The PDK used here is ASAP7 with modified .lib files: the timing, capacitance and power values were changed, while the .lef, .gds and wire RC files are unchanged. All results below are for the modified .lib, and differ from what the original PDK gives.

File: src/rtl/serial_arith_pkg.sv
// rtl/serial_arith_pkg.sv - shared definitions for the serial arithmetic units
// Purpose: the state encoding and default width used by the serial adder and
// subtractor.
// Contents: state_t (IDLE/SUB/DONE), DEFAULT_WIDTH.
package serial_arith_pkg;

  localparam int DEFAULT_WIDTH = 8;

  // Encoding 2'd3 is unused; the FSMs treat it as a return-to-IDLE.
  typedef enum logic [1:0] {
    IDLE = 2'd0,
    SUB  = 2'd1,
    DONE = 2'd2
  } state_t;

endpackage

File: src/rtl/full_sub.sv
// rtl/full_sub.sv - 1-bit combinational full subtractor
// Purpose: computes one difference bit and the borrow into the next bit.
// Ports:
//   a    : minuend bit
//   b    : subtrahend bit
//   bin  : borrow in
//   d    : difference bit, a ^ b ^ bin
//   bout : borrow out
module full_sub (
  input  logic a,
  input  logic b,
  input  logic bin,
  output logic d,
  output logic bout
);

  assign d    = a ^ b ^ bin;
  // Borrow when the subtrahend bit beats the minuend bit, or when they are
  // equal and an incoming borrow ripples through.
  assign bout = (~a & b) | (~(a ^ b) & bin);

endmodule

File: src/rtl/sub_serial.sv
// rtl/sub_serial.sv - bit-serial unsigned subtractor, LSB first
// Purpose: captures a and b on a start request and computes a - b one bit per
// clock through a single full_sub cell and a registered borrow.
// Ports:
//   clk        : rising-edge clock
//   rst        : asynchronous active-high reset
//   en         : start request in IDLE, acknowledge/return in DONE
//   a, b       : operands, sampled only on the start edge
//   out        : difference (a - b) mod 2^WIDTH, valid while done is high
//   borrow_out : final borrow, 1 iff a < b
//   done       : high while the result is held
module sub_serial
  import serial_arith_pkg::*;
#(
  parameter int WIDTH = DEFAULT_WIDTH
) (
  input  logic             clk,
  input  logic             rst,
  input  logic             en,
  input  logic [WIDTH-1:0] a,
  input  logic [WIDTH-1:0] b,
  output logic [WIDTH-1:0] out,
  output logic             borrow_out,
  output logic             done
);

  localparam int CW = $clog2(WIDTH);
  localparam logic [CW-1:0] LAST = CW'(WIDTH - 1);

  state_t           state;
  logic [WIDTH-1:0] a_reg;
  logic [WIDTH-1:0] b_reg;
  logic             borrow;
  logic [CW-1:0]    count;
  logic             d;
  logic             borrow_next;

  full_sub u_cell (
    .a    (a_reg[0]),
    .b    (b_reg[0]),
    .bin  (borrow),
    .d    (d),
    .bout (borrow_next)
  );

  always_ff @(posedge clk or posedge rst) begin
    if (rst) begin
      state  <= IDLE;
      a_reg  <= '0;
      b_reg  <= '0;
      borrow <= 1'b0;
      count  <= '0;
      out    <= '0;
    end else begin
      case (state)
        IDLE: begin
          if (en) begin
            a_reg  <= a;
            b_reg  <= b;
            out    <= '0;
            borrow <= 1'b0;
            count  <= '0;
            state  <= SUB;
          end
        end
        SUB: begin
          // Result bits enter at the MSB and shift down, so after WIDTH
          // steps bit 0 of the difference sits at out[0].
          out    <= {d, out[WIDTH-1:1]};
          borrow <= borrow_next;
          a_reg  <= a_reg >> 1;
          b_reg  <= b_reg >> 1;
          count  <= count + 1'b1;
          if (count == LAST) state <= DONE;
        end
        DONE: begin
          // Returning to IDLE is not a start; en must be seen again in IDLE.
          if (en) state <= IDLE;
        end
        default: state <= IDLE;
      endcase
    end
  end

  assign borrow_out = borrow;
  assign done       = (state == DONE);

endmodule
File: config.mk
export PLATFORM = asap7
export DESIGN_NAME = sub_serial
export DESIGN_NICKNAME = d
export VERILOG_FILES = /design/src/rtl/serial_arith_pkg.sv /design/src/rtl/full_sub.sv /design/src/rtl/sub_serial.sv
export SDC_FILE = /design/constraint.sdc
export NUM_CORES = 1
export LEC_CHECK = 0
export BUFFER_PORTS_ARGS = -buffer_cell BUFx2_ASAP7_75t_R
export CORE_MARGIN = 1.5
export CORE_UTILIZATION = 45
export CORNER = TC
export CTS_CLUSTER_SIZE = 25
export DETAILED_ROUTE_END_ITERATION = 8
export PLACE_DENSITY_LB_ADDON = 0.2
export RECOVER_POWER = 50
export SYNTH_ARGS = -nofsm -noshare
export SYNTH_HDL_FRONTEND = slang
export SYNTH_SLANG_ARGS = --single-unit
export TC_NLDM_LIB_FILES = /design/modified/asap7sc7p5t_AO_RVT_TT_nldm_211120.lib /design/modified/asap7sc7p5t_INVBUF_RVT_TT_nldm_220122.lib /design/modified/asap7sc7p5t_OA_RVT_TT_nldm_211120.lib /design/modified/asap7sc7p5t_SIMPLE_RVT_TT_nldm_211120.lib /design/modified/asap7sc7p5t_SEQ_RVT_TT_nldm_220123.lib
File: constraint.sdc
# times in ps, capacitances in fF
create_clock -name clk -period 271 [get_ports clk]
set_clock_uncertainty 20 [all_clocks]
set_input_delay 27.1 -clock clk [delete_from_list [all_inputs] [get_ports clk]]
set_output_delay 27.1 -clock clk [all_outputs]
set_load 2 [all_outputs]
File: asap7_excerpts/config.mk
# Some lines of asap7/config.mk
# A value set with ?= is a default, which the design's own settings replace.
export DONT_USE_CELLS          = *x1p*_ASAP7* *xp*_ASAP7*
export DONT_USE_CELLS          += SDF* ICG*
export PLACE_DENSITY ?= 0.60
export MIN_ROUTING_LAYER       ?= M2
export MIN_CLK_ROUTING_LAYER   ?= M4
export MAX_ROUTING_LAYER       ?= M7
File: asap7_excerpts/tech.lef
# Some lines of asap7/lef/asap7_tech_1x_201209.lef
LAYER M2
  TYPE ROUTING ;
  DIRECTION HORIZONTAL ;
  WIDTH 0.018 ;
  PITCH 0.045 0.036 ;
END M2
LAYER M3
  TYPE ROUTING ;
  DIRECTION VERTICAL ;
  PITCH 0.036 ;
  WIDTH 0.018 ;
END M3
LAYER M4
  TYPE ROUTING ;
  DIRECTION HORIZONTAL ;
  PITCH 0.048 ;
  WIDTH 0.024 ;
END M4
LAYER M5
  TYPE ROUTING ;
  DIRECTION VERTICAL ;
  PITCH 0.048 ;
  WIDTH 0.024 ;
END M5
LAYER M6
  TYPE ROUTING ;
  DIRECTION HORIZONTAL ;
  PITCH 0.064 ;
  WIDTH 0.032 ;
END M6
LAYER M7
  TYPE ROUTING ;
  DIRECTION VERTICAL ;
  PITCH 0.064 ;
  WIDTH 0.032 ;
  TYPE ROUTING ;
  DIRECTION VERTICAL ;
END M7
# Some lines of asap7/lef/asap7sc7p5t_28_R_1x_220121a.lef
SITE asap7sc7p5t
  CLASS CORE ;
  SIZE 0.054 BY 0.270 ;
END asap7sc7p5t
File: asap7_excerpts/setRC.tcl
# Some lines of asap7/setRC.tcl
# kohm/um and fF/um, for estimates until the routed wires are extracted.
set_layer_rc -layer M2 -resistance 4.62311E-02 -capacitance 1.84542E-01
set_layer_rc -layer M3 -resistance 3.63251E-02 -capacitance 1.53955E-01
set_layer_rc -layer M4 -resistance 2.03083E-02 -capacitance 1.89434E-01
set_layer_rc -layer M5 -resistance 1.93005E-02 -capacitance 1.71593E-01
set_layer_rc -layer M6 -resistance 1.18619E-02 -capacitance 1.76146E-01
set_layer_rc -layer M7 -resistance 1.25311E-02 -capacitance 1.47030E-01
set_wire_rc -signal -resistance 3.23151E-02 -capacitance 1.73323E-01
set_wire_rc -clock -resistance 5.13971E-02 -capacitance 1.44549E-01
File: asap7_excerpts/modified/cells.lib
/* modified .lib: these are not the original PDK's values */
/* Excerpt of the modified library that the flow read. Cells: for some kinds of gate, the type with
   the most total area after synthesis of the first run. Some cells of the worst setup path after
   layout of the first run are included. Delay tables are given for some arcs of that path, cut to
   the rows and columns near its slews and loads. The other tables are samples, cut to their first
   index points. Units and nominal conditions, the same in each file, are given once. Everything
   else is left out. */
/* /design/modified/asap7sc7p5t_AO_RVT_TT_nldm_211120.lib (modified) */
library (asap7sc7p5t_AO_RVT_TT_nldm_211120) {
  delay_model : table_lookup;
  capacitive_load_unit (1,ff);
  leakage_power_unit : "1pW";
  time_unit : "1ps";
  voltage_unit : "1V";
  nom_voltage : 0.7;
  lu_table_template (delay_template_7x7_x1) {
    variable_1 : input_net_transition;
    variable_2 : total_output_net_capacitance;
  }
  power_lut_template (power_template_7x7_x1) {
    variable_1 : input_transition_time;
    variable_2 : total_output_net_capacitance;
  }
  cell (AO22x1_ASAP7_75t_R) {
    area : 0.13122;
    leakage_power () {
      value : 53.7407;
    }
    pin (Y) {
      direction : output;
      function : "(A1 * A2) + (B1 * B2)";
      max_capacitance : 46.08;
      timing () {
        related_pin : "A1";
        timing_sense : positive_unate;
        timing_type : combinational;
        cell_rise (delay_template_7x7_x1) {
          index_1 ("5, 10");
          index_2 ("0.72, 1.44");
          values ( \
            "18.501, 21.6604", \
            "19.5432, 22.7003" \
          );
        }
      }
      internal_power () {
        related_pin : "B2";
        when : "(!A1 * !A2 * B1)";
        rise_power (power_template_7x7_x1) {
          index_1 ("5, 10, 20");
          index_2 ("0.72, 1.44");
          values ( \
            "0.114124, 0.118801", \
            "0.111012, 0.115212", \
            "0.105753, 0.108517" \
          );
        }
      }
    }
    pin (A1) {
      direction : input;
      capacitance : 0.388217;
      rise_capacitance : 0.388217;
      fall_capacitance : 0.387645;
    }
    pin (A2) {
      direction : input;
      capacitance : 0.424919;
      rise_capacitance : 0.420429;
      fall_capacitance : 0.424919;
    }
    pin (B1) {
      direction : input;
      capacitance : 0.412809;
      rise_capacitance : 0.412809;
      fall_capacitance : 0.407253;
    }
    pin (B2) {
      direction : input;
      capacitance : 0.44038;
      rise_capacitance : 0.44038;
      fall_capacitance : 0.440169;
    }
  }
}
/* /design/modified/asap7sc7p5t_INVBUF_RVT_TT_nldm_220122.lib (modified) */
library (asap7sc7p5t_INVBUF_RVT_TT_nldm_211120) {
  lu_table_template (delay_template_7x7_x1) {
    variable_1 : input_net_transition;
    variable_2 : total_output_net_capacitance;
  }
  cell (BUFx2_ASAP7_75t_R) {
    area : 0.0729;
    pin (Y) {
      direction : output;
      function : "A";
      max_capacitance : 92.16;
      timing () {
        related_pin : "A";
        timing_sense : positive_unate;
        timing_type : combinational;
        cell_fall (delay_template_7x7_x1) {
          index_1 ("10, 20, 40");
          index_2 ("1.44, 2.88, 5.76");
          values ( \
            "17.3327, 19.9732, 24.4998", \
            "20.4975, 23.0644, 27.5333", \
            "26.0333, 28.7426, 33.2869" \
          );
        }
      }
    }
    pin (A) {
      direction : input;
      capacitance : 0.390024;
      rise_capacitance : 0.390024;
      fall_capacitance : 0.389988;
    }
  }
  cell (BUFx3_ASAP7_75t_R) {
    area : 0.08748;
    leakage_power () {
      value : 112.55;
    }
    pin (Y) {
      direction : output;
      function : "A";
      max_capacitance : 92.16;
      timing () {
        related_pin : "A";
        timing_sense : positive_unate;
        timing_type : combinational;
        cell_fall (delay_template_7x7_x1) {
          index_1 ("20, 40, 80");
          index_2 ("11.52, 23.04");
          values ( \
            "29.6494, 40.5591", \
            "35.3592, 46.166", \
            "43.2749, 54.1877" \
          );
        }
      }
    }
    pin (A) {
      direction : input;
      capacitance : 0.459601;
      rise_capacitance : 0.459601;
      fall_capacitance : 0.459583;
    }
  }
  cell (INVx1_ASAP7_75t_R) {
    area : 0.04374;
    leakage_power () {
      value : 25.5794;
    }
    pin (Y) {
      direction : output;
      function : "!A";
      max_capacitance : 46.08;
      timing () {
        related_pin : "A";
        timing_sense : negative_unate;
        timing_type : combinational;
        cell_rise (delay_template_7x7_x1) {
          index_1 ("5, 10");
          index_2 ("0.72, 1.44, 2.88");
          values ( \
            "5.38758, 7.67618, 12.1489", \
            "6.7855, 9.0604, 13.5041" \
          );
        }
      }
    }
    pin (A) {
      direction : input;
      capacitance : 0.545537;
      rise_capacitance : 0.545537;
      fall_capacitance : 0.545289;
    }
  }
}
/* /design/modified/asap7sc7p5t_OA_RVT_TT_nldm_211120.lib (modified) */
library (asap7sc7p5t_OA_RVT_TT_nldm_211120) {
  lu_table_template (delay_template_7x7_x1) {
    variable_1 : input_net_transition;
    variable_2 : total_output_net_capacitance;
  }
  power_lut_template (power_template_7x7_x1) {
    variable_1 : input_transition_time;
    variable_2 : total_output_net_capacitance;
  }
  cell (OAI22x1_ASAP7_75t_R) {
    area : 0.1458;
    leakage_power () {
      value : 142.515;
    }
    pin (Y) {
      direction : output;
      function : "(!A1 * !A2) + (!B1 * !B2)";
      max_capacitance : 46.08;
      timing () {
        related_pin : "A1";
        timing_sense : negative_unate;
        timing_type : combinational;
        cell_rise (delay_template_7x7_x1) {
          index_1 ("5, 10, 20");
          index_2 ("0.72, 1.44, 2.88");
          values ( \
            "12.9051, 16.5995, 23.8129", \
            "14.462, 18.1674, 25.4396", \
            "17.3158, 21.3596, 28.6725" \
          );
        }
      }
      internal_power () {
        related_pin : "B2";
        when : "(!A1 * A2 * !B1)";
        rise_power (power_template_7x7_x1) {
          index_1 ("5, 10");
          index_2 ("0.72, 1.44, 2.88");
          values ( \
            "0.50923, 0.510342, 0.512408", \
            "0.501169, 0.501363, 0.506919" \
          );
        }
      }
    }
    pin (A1) {
      direction : input;
      capacitance : 0.995351;
      rise_capacitance : 0.980425;
      fall_capacitance : 0.995351;
    }
    pin (A2) {
      direction : input;
      capacitance : 1.12363;
      rise_capacitance : 1.12363;
      fall_capacitance : 1.12185;
    }
    pin (B1) {
      direction : input;
      capacitance : 0.910236;
      rise_capacitance : 0.908674;
      fall_capacitance : 0.910236;
    }
    pin (B2) {
      direction : input;
      capacitance : 1.04326;
      rise_capacitance : 1.04326;
      fall_capacitance : 1.02886;
    }
  }
}
/* /design/modified/asap7sc7p5t_SIMPLE_RVT_TT_nldm_211120.lib (modified) */
library (asap7sc7p5t_SIMPLE_RVT_TT_nldm_211120) {
  lu_table_template (delay_template_7x7_x1) {
    variable_1 : input_net_transition;
    variable_2 : total_output_net_capacitance;
  }
  cell (AND2x2_ASAP7_75t_R) {
    area : 0.08748;
    leakage_power () {
      value : 83.8802;
    }
    pin (Y) {
      direction : output;
      function : "(A * B)";
      max_capacitance : 92.16;
      timing () {
        related_pin : "A";
        timing_sense : positive_unate;
        timing_type : combinational;
        cell_fall (delay_template_7x7_x1) {
          index_1 ("10, 20, 40, 80");
          index_2 ("1.44, 2.88");
          values ( \
            "23.8975, 27.4491", \
            "27.9616, 31.3847", \
            "35.2662, 38.7879", \
            "46.2106, 49.992" \
          );
        }
      }
    }
    pin (A) {
      direction : input;
      capacitance : 0.372161;
      rise_capacitance : 0.372161;
      fall_capacitance : 0.361979;
    }
    pin (B) {
      direction : input;
      capacitance : 0.405268;
      rise_capacitance : 0.405039;
      fall_capacitance : 0.405268;
    }
  }
  cell (FAx1_ASAP7_75t_R) {
    area : 0.20412;
    leakage_power () {
      value : 93.3632;
    }
    pin (CON) {
      direction : output;
      function : "(!A * !B) + (!A * !CI) + (!B * !CI)";
      max_capacitance : 46.08;
      timing () {
        related_pin : "A";
        timing_sense : negative_unate;
        timing_type : combinational;
        cell_rise (delay_template_7x7_x1) {
          index_1 ("5, 10, 20");
          index_2 ("0.72, 1.44, 2.88");
          values ( \
            "15.7377, 20.3543, 29.5371", \
            "17.0486, 21.7093, 30.8808", \
            "19.3943, 24.0491, 33.2571" \
          );
        }
      }
    }
    pin (SN) {
      direction : output;
      function : "(A * B * !CI) + (A * !B * CI) + (!A * B * CI) + (!A * !B * !CI)";
      max_capacitance : 46.08;
    }
    pin (A) {
      direction : input;
      capacitance : 1.4433;
      rise_capacitance : 1.4404;
      fall_capacitance : 1.4433;
    }
    pin (B) {
      direction : input;
      capacitance : 1.5774;
      rise_capacitance : 1.57673;
      fall_capacitance : 1.5774;
    }
    pin (CI) {
      direction : input;
      capacitance : 1.18062;
      rise_capacitance : 1.17892;
      fall_capacitance : 1.18062;
    }
  }
  cell (NAND2x1_ASAP7_75t_R) {
    area : 0.08748;
    leakage_power () {
      value : 41.056;
    }
    pin (Y) {
      direction : output;
      function : "(!A) + (!B)";
      max_capacitance : 46.08;
      timing () {
        related_pin : "A";
        timing_sense : negative_unate;
        timing_type : combinational;
        cell_rise (delay_template_7x7_x1) {
          index_1 ("5, 10, 20");
          index_2 ("0.72, 1.44, 2.88");
          values ( \
            "9.23562, 11.8738, 17.0193", \
            "10.7623, 13.4871, 18.6154", \
            "14.0181, 16.6915, 21.8834" \
          );
        }
      }
    }
    pin (A) {
      direction : input;
      capacitance : 0.910968;
      rise_capacitance : 0.910968;
      fall_capacitance : 0.877653;
    }
    pin (B) {
      direction : input;
      capacitance : 0.911105;
      rise_capacitance : 0.909736;
      fall_capacitance : 0.911105;
    }
  }
  cell (NOR2x1_ASAP7_75t_R) {
    area : 0.08748;
    leakage_power () {
      value : 48.4171;
    }
    pin (Y) {
      direction : output;
      function : "(!A * !B)";
      max_capacitance : 46.08;
      timing () {
        related_pin : "A";
        timing_sense : negative_unate;
        timing_type : combinational;
        cell_rise (delay_template_7x7_x1) {
          index_1 ("5, 10, 20");
          index_2 ("0.72, 1.44, 2.88");
          values ( \
            "11.3003, 14.7164, 21.4461", \
            "13.1311, 16.5741, 23.3388", \
            "16.0377, 19.869, 26.6699" \
          );
        }
      }
    }
    pin (A) {
      direction : input;
      capacitance : 1.02139;
      rise_capacitance : 0.983018;
      fall_capacitance : 1.02139;
    }
    pin (B) {
      direction : input;
      capacitance : 1.03752;
      rise_capacitance : 1.03752;
      fall_capacitance : 1.035;
    }
  }
  cell (OR4x1_ASAP7_75t_R) {
    area : 0.10206;
    leakage_power () {
      value : 43.5252;
    }
    pin (Y) {
      direction : output;
      function : "(A) + (B) + (C) + (D)";
      max_capacitance : 46.08;
      timing () {
        related_pin : "A";
        timing_sense : positive_unate;
        timing_type : combinational;
        cell_rise (delay_template_7x7_x1) {
          index_1 ("5, 10, 20");
          index_2 ("0.72, 1.44");
          values ( \
            "13.9014, 17.0591", \
            "15.6471, 18.7899", \
            "18.6495, 21.7941" \
          );
        }
      }
    }
    pin (A) {
      direction : input;
      capacitance : 0.429246;
      rise_capacitance : 0.429246;
      fall_capacitance : 0.426599;
    }
    pin (B) {
      direction : input;
      capacitance : 0.397336;
      rise_capacitance : 0.389573;
      fall_capacitance : 0.397336;
    }
    pin (C) {
      direction : input;
      capacitance : 0.394399;
      rise_capacitance : 0.386661;
      fall_capacitance : 0.394399;
    }
    pin (D) {
      direction : input;
      capacitance : 0.408407;
      rise_capacitance : 0.39945;
      fall_capacitance : 0.408407;
    }
  }
  cell (TIEHIx1_ASAP7_75t_R) {
    area : 0.04374;
    leakage_power () {
      value : 0.42088;
    }
    pin (H) {
      direction : output;
      function : "1";
    }
  }
}
/* /design/modified/asap7sc7p5t_SEQ_RVT_TT_nldm_220123.lib (modified) */
library (asap7sc7p5t_SEQ_RVT_TT_nldm_220123) {
  lu_table_template (delay_template_7x7) {
    variable_1 : input_net_transition;
    variable_2 : total_output_net_capacitance;
  }
  power_lut_template (passive_power_template_7x1) {
    variable_1 : input_transition_time;
  }
  cell (DFFASRHQNx1_ASAP7_75t_R) {
    area : 0.37908;
    leakage_power () {
      value : 222.187;
    }
    pin (QN) {
      direction : output;
      function : "IQN";
      max_capacitance : 46.08;
      timing () {
        related_pin : "CLK";
        timing_sense : non_unate;
        timing_type : rising_edge;
        cell_fall (delay_template_7x7) {
          index_1 ("20, 40");
          index_2 ("0.72, 1.44");
          values ( \
            "59.1068, 65.1134", \
            "64.9345, 70.9484" \
          );
        }
      }
    }
    pin (CLK) {
      direction : input;
      capacitance : 0.374948;
      rise_capacitance : 0.374948;
      fall_capacitance : 0.373488;
      internal_power () {
        when : "(!D * !RESETN * !SETN * !QN)";
        rise_power (passive_power_template_7x1) {
          index_1 ("5, 10");
          values ( \
            "0.38183, 0.377674" \
          );
        }
      }
    }
    pin (D) {
      direction : input;
      capacitance : 0.45496;
      rise_capacitance : 0.45496;
      fall_capacitance : 0.452592;
    }
    pin (RESETN) {
      direction : input;
      capacitance : 0.59923;
      rise_capacitance : 0.59923;
      fall_capacitance : 0.597232;
    }
    pin (SETN) {
      direction : input;
      capacitance : 0.874355;
      rise_capacitance : 0.872564;
      fall_capacitance : 0.874355;
    }
    ff (IQN,IQNN) {
      clear : "!SETN";
      clocked_on : "CLK";
      next_state : "!D";
      preset : "!RESETN";
    }
  }
}
Results with the modified .lib:
== Cells and area after synthesis of the first run, for the excerpt's cell types ==
{| class="wikitable"
|+ Cells by type
! library cell !! number !! area of all instances (um^2)
|-
| DFFASRHQNx1 || 30 || 11.372
|-
| OAI22x1 || 22 || 3.208
|-
| AO22x1 || 18 || 2.362
|-
| INVx1 || 31 || 1.356
|-
| BUFx3 || 4 || 0.350
|-
| BUFx2 || 4 || 0.292
|-
| NOR2x1 || 3 || 0.262
|-
| FAx1 || 1 || 0.204
|-
| OR4x1 || 2 || 0.204
|-
| AND2x2 || 2 || 0.175
|-
| NAND2x1 || 2 || 0.175
|-
| TIEHIx1 || 1 || 0.044
|-
| types not in the excerpt (11) || 27 || 2.770
|-
| all cells || 147 || 22.774
|}

== Slew, load and delay along the final worst setup path of the first run ==
With extracted wires. A load is pins plus wire; the timer also models wire resistance, so a delay can differ from the table's value at that load.

* Path type: reg2out
* Clock arrival at the launching flip-flop: 38.7 ps

{| class="wikitable"
|+ Arcs
! library cell !! pins !! edges !! input wire delay (ps) !! slew at the input (ps) !! output load (fF) !! cell delay (ps) !! output arrival (ps)
|-
| DFFASRHQNx1 || CLK->QN || rise->fall || 0.0 || 20.3 || 1.16 || 62.9 || 101.6
|-
| BUFx3 || A->Y || fall->fall || 0.1 || 25.7 || 14.29 || 33.1 || 134.7
|-
| AND2x2 || A->Y || fall->fall || 1.3 || 33.9 || 1.21 || 32.5 || 168.5
|-
| BUFx2 || A->Y || fall->fall || 0.1 || 10.7 || 2.19 || 18.8 || 187.4
|}

* Arrival: 187.6 ps
* Data required time: 223.9 ps
* Path slack: 36.3 ps

Results with the modified .lib:
==> impl_metrics.env, run 1 <==
export IMPL_die_h_um=10.1
export IMPL_switching_share_pct=35.5
export IMPL_dp_slack_ps=43.7
export IMPL_antenna_cells=0
export IMPL_violations="hold timing"
export IMPL_setup_viol=0
export IMPL_yosysSeqAreaShare_pct=49.9
export IMPL_multi_input_area_um2=8.89
export IMPL_cts_tree="done"
export IMPL_worstMarginPinSlew_ps=165
export IMPL_setup_ws_ps=36.3
export IMPL_clockRootBuffer="BUFx2"
export IMPL_p_clk_share_pct=8.4
export IMPL_fin_nets=242
export IMPL_maxCapViolCount=0
export IMPL_final_common_cell="BUFx2"
export IMPL_clockBufferDepth=2
export IMPL_report_final_slew_viol_count=0
export IMPL_clk_latency_ps=39
export IMPL_rsz0062_at_grt="false"
export IMPL_holdWs_ps=-0.346
export IMPL_tns_ps=0
export IMPL_synthesis_area_um2=22.8
export IMPL_die_area_um2=102
export IMPL_yosysUniqueCellTypes=23
export IMPL_slowest_delay_ps=63
export IMPL_die_w_um=10.1
export IMPL_power_density_mw_per_mm2=24200
export IMPL_cp_max_fo=20
export IMPL_p_int_uw=446
export IMPL_routed_wl_um=445
export IMPL_cp_start_kind="flop"
export IMPL_layout_common_cells="51 x BUFx2, 31 x INVx1, 30 x DFFASRHQNx1, 30 x TIEHIx1, 22 x OAI22x1"
export IMPL_synth_cells=147
export IMPL_grt_overflow=0
export IMPL_start_util_pct=47.7
export IMPL_grt_pass1_vias=1646
export IMPL_htree_levels=2
export IMPL_path_class="flop to primary output"
export IMPL_area_growth_synth_to_final_pct=25.7
export IMPL_utilization_pct=60.0
export IMPL_cp_required_ps=224
export IMPL_maxSlewHeadroom_pct=48.6
export IMPL_finalCritPeriodShare_pct=86.6
export IMPL_coreArea_um2=47.7
export IMPL_io_pin_count=29
export IMPL_port_buffer_count=28
export IMPL_leakagePower_nw=10.8
export IMPL_ir_drop_mv=6.30
export IMPL_synth_warnings=1
export IMPL_fin_crit_ps=235
export IMPL_seqCellArea_um2=11.4
export IMPL_hold_path_class="primary input to async pin"
export IMPL_finalPower_uw=692
export IMPL_status="finished, violations left"
export IMPL_grt_pass1_wl_um=735
export IMPL_ff2ff_path_depth=4
export IMPL_grt_max_degree=31
export IMPL_grt_total_usage_pct=5.63
export IMPL_cts_hold_buf=16
export IMPL_power_switching_uw=246
export IMPL_worstReg2RegStart="state[1]"
export IMPL_hold_viol=2
export IMPL_globalplace_congestion=0.520
export IMPL_post_route_drc_count=0
export IMPL_timing_rr_end="b_reg[7]"
export IMPL_wl_per_cell_um=1.64
export IMPL_ctsResizeCount=0
export IMPL_vias_per_cell=6.15
export IMPL_end_kind="primary output"
export IMPL_drt_iter0_drc=26
export IMPL_cts_setup_buffers=0
export IMPL_nFillCells=265
export IMPL_rows=25
export IMPL_cts_made_buffers=5
export IMPL_pwr_share_comb_pct=42.8
export IMPL_wl_m3_um=221
export IMPL_ys_ff_latch=30
export IMPL_hpwl_um=322
export IMPL_via_count=1673
export IMPL_wl_m2_um=159
export IMPL_drtAntennaViolNets=0
export IMPL_fmax_mhz=4260
export IMPL_routed_wl_m4_um=41
export IMPL_reg2reg_setup_slack_ps=39
export IMPL_clock_sinks=30
export IMPL_crit_chain="BUFx3 > AND2x2 > BUFx2"
export IMPL_clkTransAtPathRegs_ps=21
export IMPL_firstDrtPassIters=4
export IMPL_seq_power_share_pct=48.8
export IMPL_crit_arrival_ps=188
export IMPL_avgSynthCellArea_um2=0.155
export IMPL_cpMaxStageDelayCell="DFFASRHQNx1"
export IMPL_drive_above_1_share_pct=27.9
## how the worst max path moves through the flow
stage	start	slack, ps	to	cells after the start
after floorplan	state[1]	62	count[2]	5
after global placement	state[1]	48	b_reg[0]	4
after detailed placement	state[1]	44	b_reg[0]	4
after CTS	state[0]	36	done	3
after global routing	state[0]	28	done	3
final	state[0]	36	done	3
## layer usage
layer	vias up	track usage, %	share of wire, %
M1	625	-	-
M2	924	11.5	36
M3	100	11.3	50
M4	24	2.38	9.2
M5	0	2.34	5.2
M6	0	0	0
M7	-	0	0
## cell usage after synthesis
cell type    count  area [um2]
OR3x1            1      0.0875
FAx1             1       0.204
OAI21x1          1       0.117
OR4x1            2       0.204
AO21x1          16        1.40
OAI22x1         22        3.21
BUFx2            4       0.292
AND3x1           1      0.0875
TIEHIx1          1      0.0437
BUFx5            1       0.117
DFFASRHQNx1     30        11.4
NAND2x1          2       0.175
AO32x1           1       0.117
OA21x2           2       0.204
AO22x1          18        2.36
BUFx12f          1       0.262
AO221x1          1       0.146
BUFx3            4       0.350
AND2x2           2       0.175
NOR2x1           3       0.262
INVx4            1      0.0875
AND2x4           1       0.146
INVx1           31        1.36
## kinds of logic after synthesis
group	count (synthesis)	share of synthesized area (%)
flops	30	49.9
simple gates	12	4.99
other cells	1	0.192
compound gates	61	33.2
buf+inv	42	10.8
fa+ha+maj	1	0.896
## power by group through the flow
stage               Clock (mW)  Combinational, mW  Sequential (mW)
global placement             0              0.288            0.341
floorplan                    0              0.263            0.330
finish                  0.0580              0.296            0.338
detailed placement           0              0.293            0.342
CTS                     0.0586              0.297            0.338
global route            0.0621              0.311            0.342
## through the flow
| stage | hold slack [ps] | cells | cell area [um2] |
|---|---|---|---|
| global placement | 40.6 | 249 | 27.0 |
| global route | 3.28 | 272 | 28.6 |
| CTS | 1.17 | 272 | 28.6 |
| floorplan | 22.4 | 176 | 24.0 |
| finish | -0.346 | 272 | 28.6 |
| detailed placement | 40.9 | 249 | 27.0 |
## critical path: cells and delay by family, from the launching register on
family                 cells  cell delay, ps
buffers and inverters      2              52
DFF                        1              63
and+or+nand+nor            1              32
## layout make-up
class	count	area share, %
multi-input cells	74	31.1
flip-flops and latches	30	39.7
repair buffers	49	12.7
well taps	50	5.09
inverters	32	5.04
tie cells	30	4.58
clock buffers	7	1.78
Power figures use the tool's default switching activity.
==> inputs of run 2 (changes only) <==
Settings changed: ABC_AREA set to 1.
Results with the modified .lib:
==> run 2 against run 1 <==
Net effect: highest routed layer unchanged; setup slack improved by 3.9 ps; combinational power increased by 41%; clock-buffer cell count increased by 1; non-clock buffer count increased by 3; clock power increased by 24%; final area increased by 22%; register-to-register slack about the same; critical endpoint is now a_reg[1]; utilization decreased by 4.4 points; worst hold slack improved by 0.095 ps; maximum frequency increased by 1.7%; total power increased by 21%; the run still ends with hold timing unresolved; critical path type is now flop to flop.
==> impl_metrics.env, run 2 <==
export IMPL_clkTransAtPathRegs_ps=22
export IMPL_routed_wl_um=461
export IMPL_seqCellArea_um2=11.4
export IMPL_area_growth_synth_to_final_pct=20.0
export IMPL_wl_m2_um=190
export IMPL_path_class="flop to flop"
export IMPL_globalplace_congestion=0.505
export IMPL_fmax_mhz=4330
export IMPL_ctsResizeCount=0
export IMPL_die_w_um=11.0
export IMPL_cp_max_fo=13
export IMPL_tns_ps=0
export IMPL_synthTopCellsByArea="DFFASRHQNx1 39%, NAND3x1 16%, NAND2x1 8.1%"
export IMPL_synth_warnings=1
export IMPL_ir_drop_mv=4.71
export IMPL_clock_sinks=30
export IMPL_worstMarginPinSlew_ps=170
export IMPL_hpwl_um=326
export IMPL_final_common_cell="BUFx2"
export IMPL_vias_per_cell=5.46
export IMPL_clockRootBuffer="BUFx2"
export IMPL_ys_ff_latch=30
export IMPL_firstDrtPassIters=2
export IMPL_via_count=1819
export IMPL_maxCapViolCount=0
export IMPL_status="finished, violations left"
export IMPL_synth_cells=199
export IMPL_grt_max_degree=47
export IMPL_clk_latency_ps=40
export IMPL_fin_nets=294
export IMPL_holdWs_ps=-0.252
export IMPL_clockBufferDepth=2
export IMPL_utilization_pct=55.6
export IMPL_io_pin_count=29
export IMPL_hold_path_class="primary input to async pin"
export IMPL_grt_pass1_vias=1778
export IMPL_synth_flop_cell="DFFASRHQNx1"
export IMPL_synthesis_area_um2=29.0
export IMPL_wl_per_cell_um=1.38
export IMPL_dp_slack_ps=43.7
export IMPL_htree_levels=2
export IMPL_die_area_um2=122
export IMPL_report_final_slew_viol_count=0
export IMPL_cp_start_kind="flop"
export IMPL_start_util_pct=46.3
export IMPL_die_h_um=11.0
export IMPL_port_buffer_count=28
export IMPL_end_kind="flop"
export IMPL_violations="hold timing"
export IMPL_cts_tree="done"
export IMPL_antenna_cells=0
export IMPL_nFillCells=372
export IMPL_rsz0062_at_grt="false"
export IMPL_layout_common_cells="52 x BUFx2, 36 x INVx1, 30 x DFFASRHQNx1, 30 x TIEHIx1, 29 x NAND3x1"
export IMPL_wl_m3_um=225
export IMPL_synth_top_cell_area_share_pct=39.2
export IMPL_power_density_mw_per_mm2=24100
export IMPL_finalCritPeriodShare_pct=85.2
export IMPL_cp_required_ps=274
export IMPL_grt_pass1_wl_um=803
export IMPL_drive_above_1_share_pct=26.9
export IMPL_synth_most_common_cell="INVx1"
export IMPL_rows=29
export IMPL_drtAntennaViolNets=0
export IMPL_setup_viol=0
export IMPL_post_route_drc_count=0
export IMPL_yosysSeqAreaShare_pct=39.2
export IMPL_setup_ws_ps=40.2
export IMPL_ys_async_sr_fraction_pct=100
export IMPL_routed_wl_m4_um=25
export IMPL_synth_common_cells="36 x INVx1, 30 x DFFASRHQNx1, 29 x NAND3x1, 27 x NAND2x1, 19 x AOI21x1"
export IMPL_maxSlewHeadroom_pct=46.8
export IMPL_drt_iter0_drc=58
export IMPL_leakagePower_nw=12.4
export IMPL_avgSynthCellArea_um2=0.146
export IMPL_netlist_top_cell_by_area="DFFASRHQNx1"
export IMPL_yosysUniqueCellTypes=20
export IMPL_fin_crit_ps=231
export IMPL_crit_arrival_ps=234
export IMPL_multi_input_area_um2=14.0
export IMPL_grt_overflow=0
export IMPL_hold_viol=3
export IMPL_grt_total_usage_pct=5.00
export IMPL_coreArea_um2=62.6
export IMPL_cts_made_buffers=5
-- run 2: changes by cell type after synthesis, sizes merged, moves of 3 or more --
cell	change
OAI22	-22
NAND3	+29
INV	+6
NAND2	+37
AO22	-18
AOI21	+19
OAI21	+9
BUF	+3
AND2	-3
-- run 2: metrics by stage --
step                      cell area, um2  hold slack, ps  cells  total power [mW]
after global placement              32.7            26.8    306             0.769
after floorplan                     30.3            11.6    228             0.747
final                               34.8          -0.252    333             0.838
after CTS                           34.8            1.49    333             0.845
after detailed placement            32.7            27.1    306             0.772
after global routing                34.8           0.578    333             0.875
-- run 2: kinds of logic after synthesis --
| family | share of synthesized area, % |
|---|---|
| DFF | 39.2 |
| and+or+nand+nor | 31.1 |
| other | 0.151 |
| AOI/OAI and AO/OA | 16.5 |
| adders and majority gates | 0.704 |
| buffers and inverters | 12.3 |
-- run 2: worst max-delay path: stages (launching register included) --
cell and delay [ps]:
DFFASRHQNx1 73, BUFx3 28, AOI21x1 33, BUFx6f 32
NAND3x1 15, NAND2x2 10
-- run 2: where the power goes --
part,switching (mW),internal (mW),leakage [nW],total (mW)
Sequential,0.0460,0.304,3.89,0.350
Combinational,0.255,0.161,8.11,0.416
Clock,0.0382,0.0335,0.413,0.0717
-- run 2: final timing paths --
path,startpoint,endpoint,slack (ps),depth (start not counted)
setup / recovery,state[0],a_reg[1],40,5
hold / removal,rst,a_reg[4],-0.3,2
setup reg to reg,state[0],a_reg[1],40,5
hold reg to reg,out[1],out[1],38,1
max in group asynchronous,rst,a_reg[7],199,2
min in group clk,a[4],a_reg[4],3,6
-- run 2: routing by layer --
layer | up-vias | track usage [%] | part of all wire, %
M5 | 0 | 1.86 | 4.3
M1 | 738 | - | -
M4 | 25 | 1.86 | 5.4
M3 | 58 | 9.84 | 49
M2 | 998 | 10.8 | 41
M7 | - | 0 | 0
M6 | 0 | 0 | 0
-- run 2: final cells by class --
cell class | instances | area share [%]
Multi-Input combinational cell | 117 | 40.3
Sequential cell | 30 | 32.7
Tie cell | 30 | 3.77
Tap cell | 58 | 4.86
Clock buffer | 8 | 2.05
Timing Repair Buffer | 52 | 11.4
Inverter | 38 | 4.94
-- run 2: what timing repair did --
item	CTS	global route
hold buffers	19	0
hold endpoints to repair	17	0
setup buffers	0	0
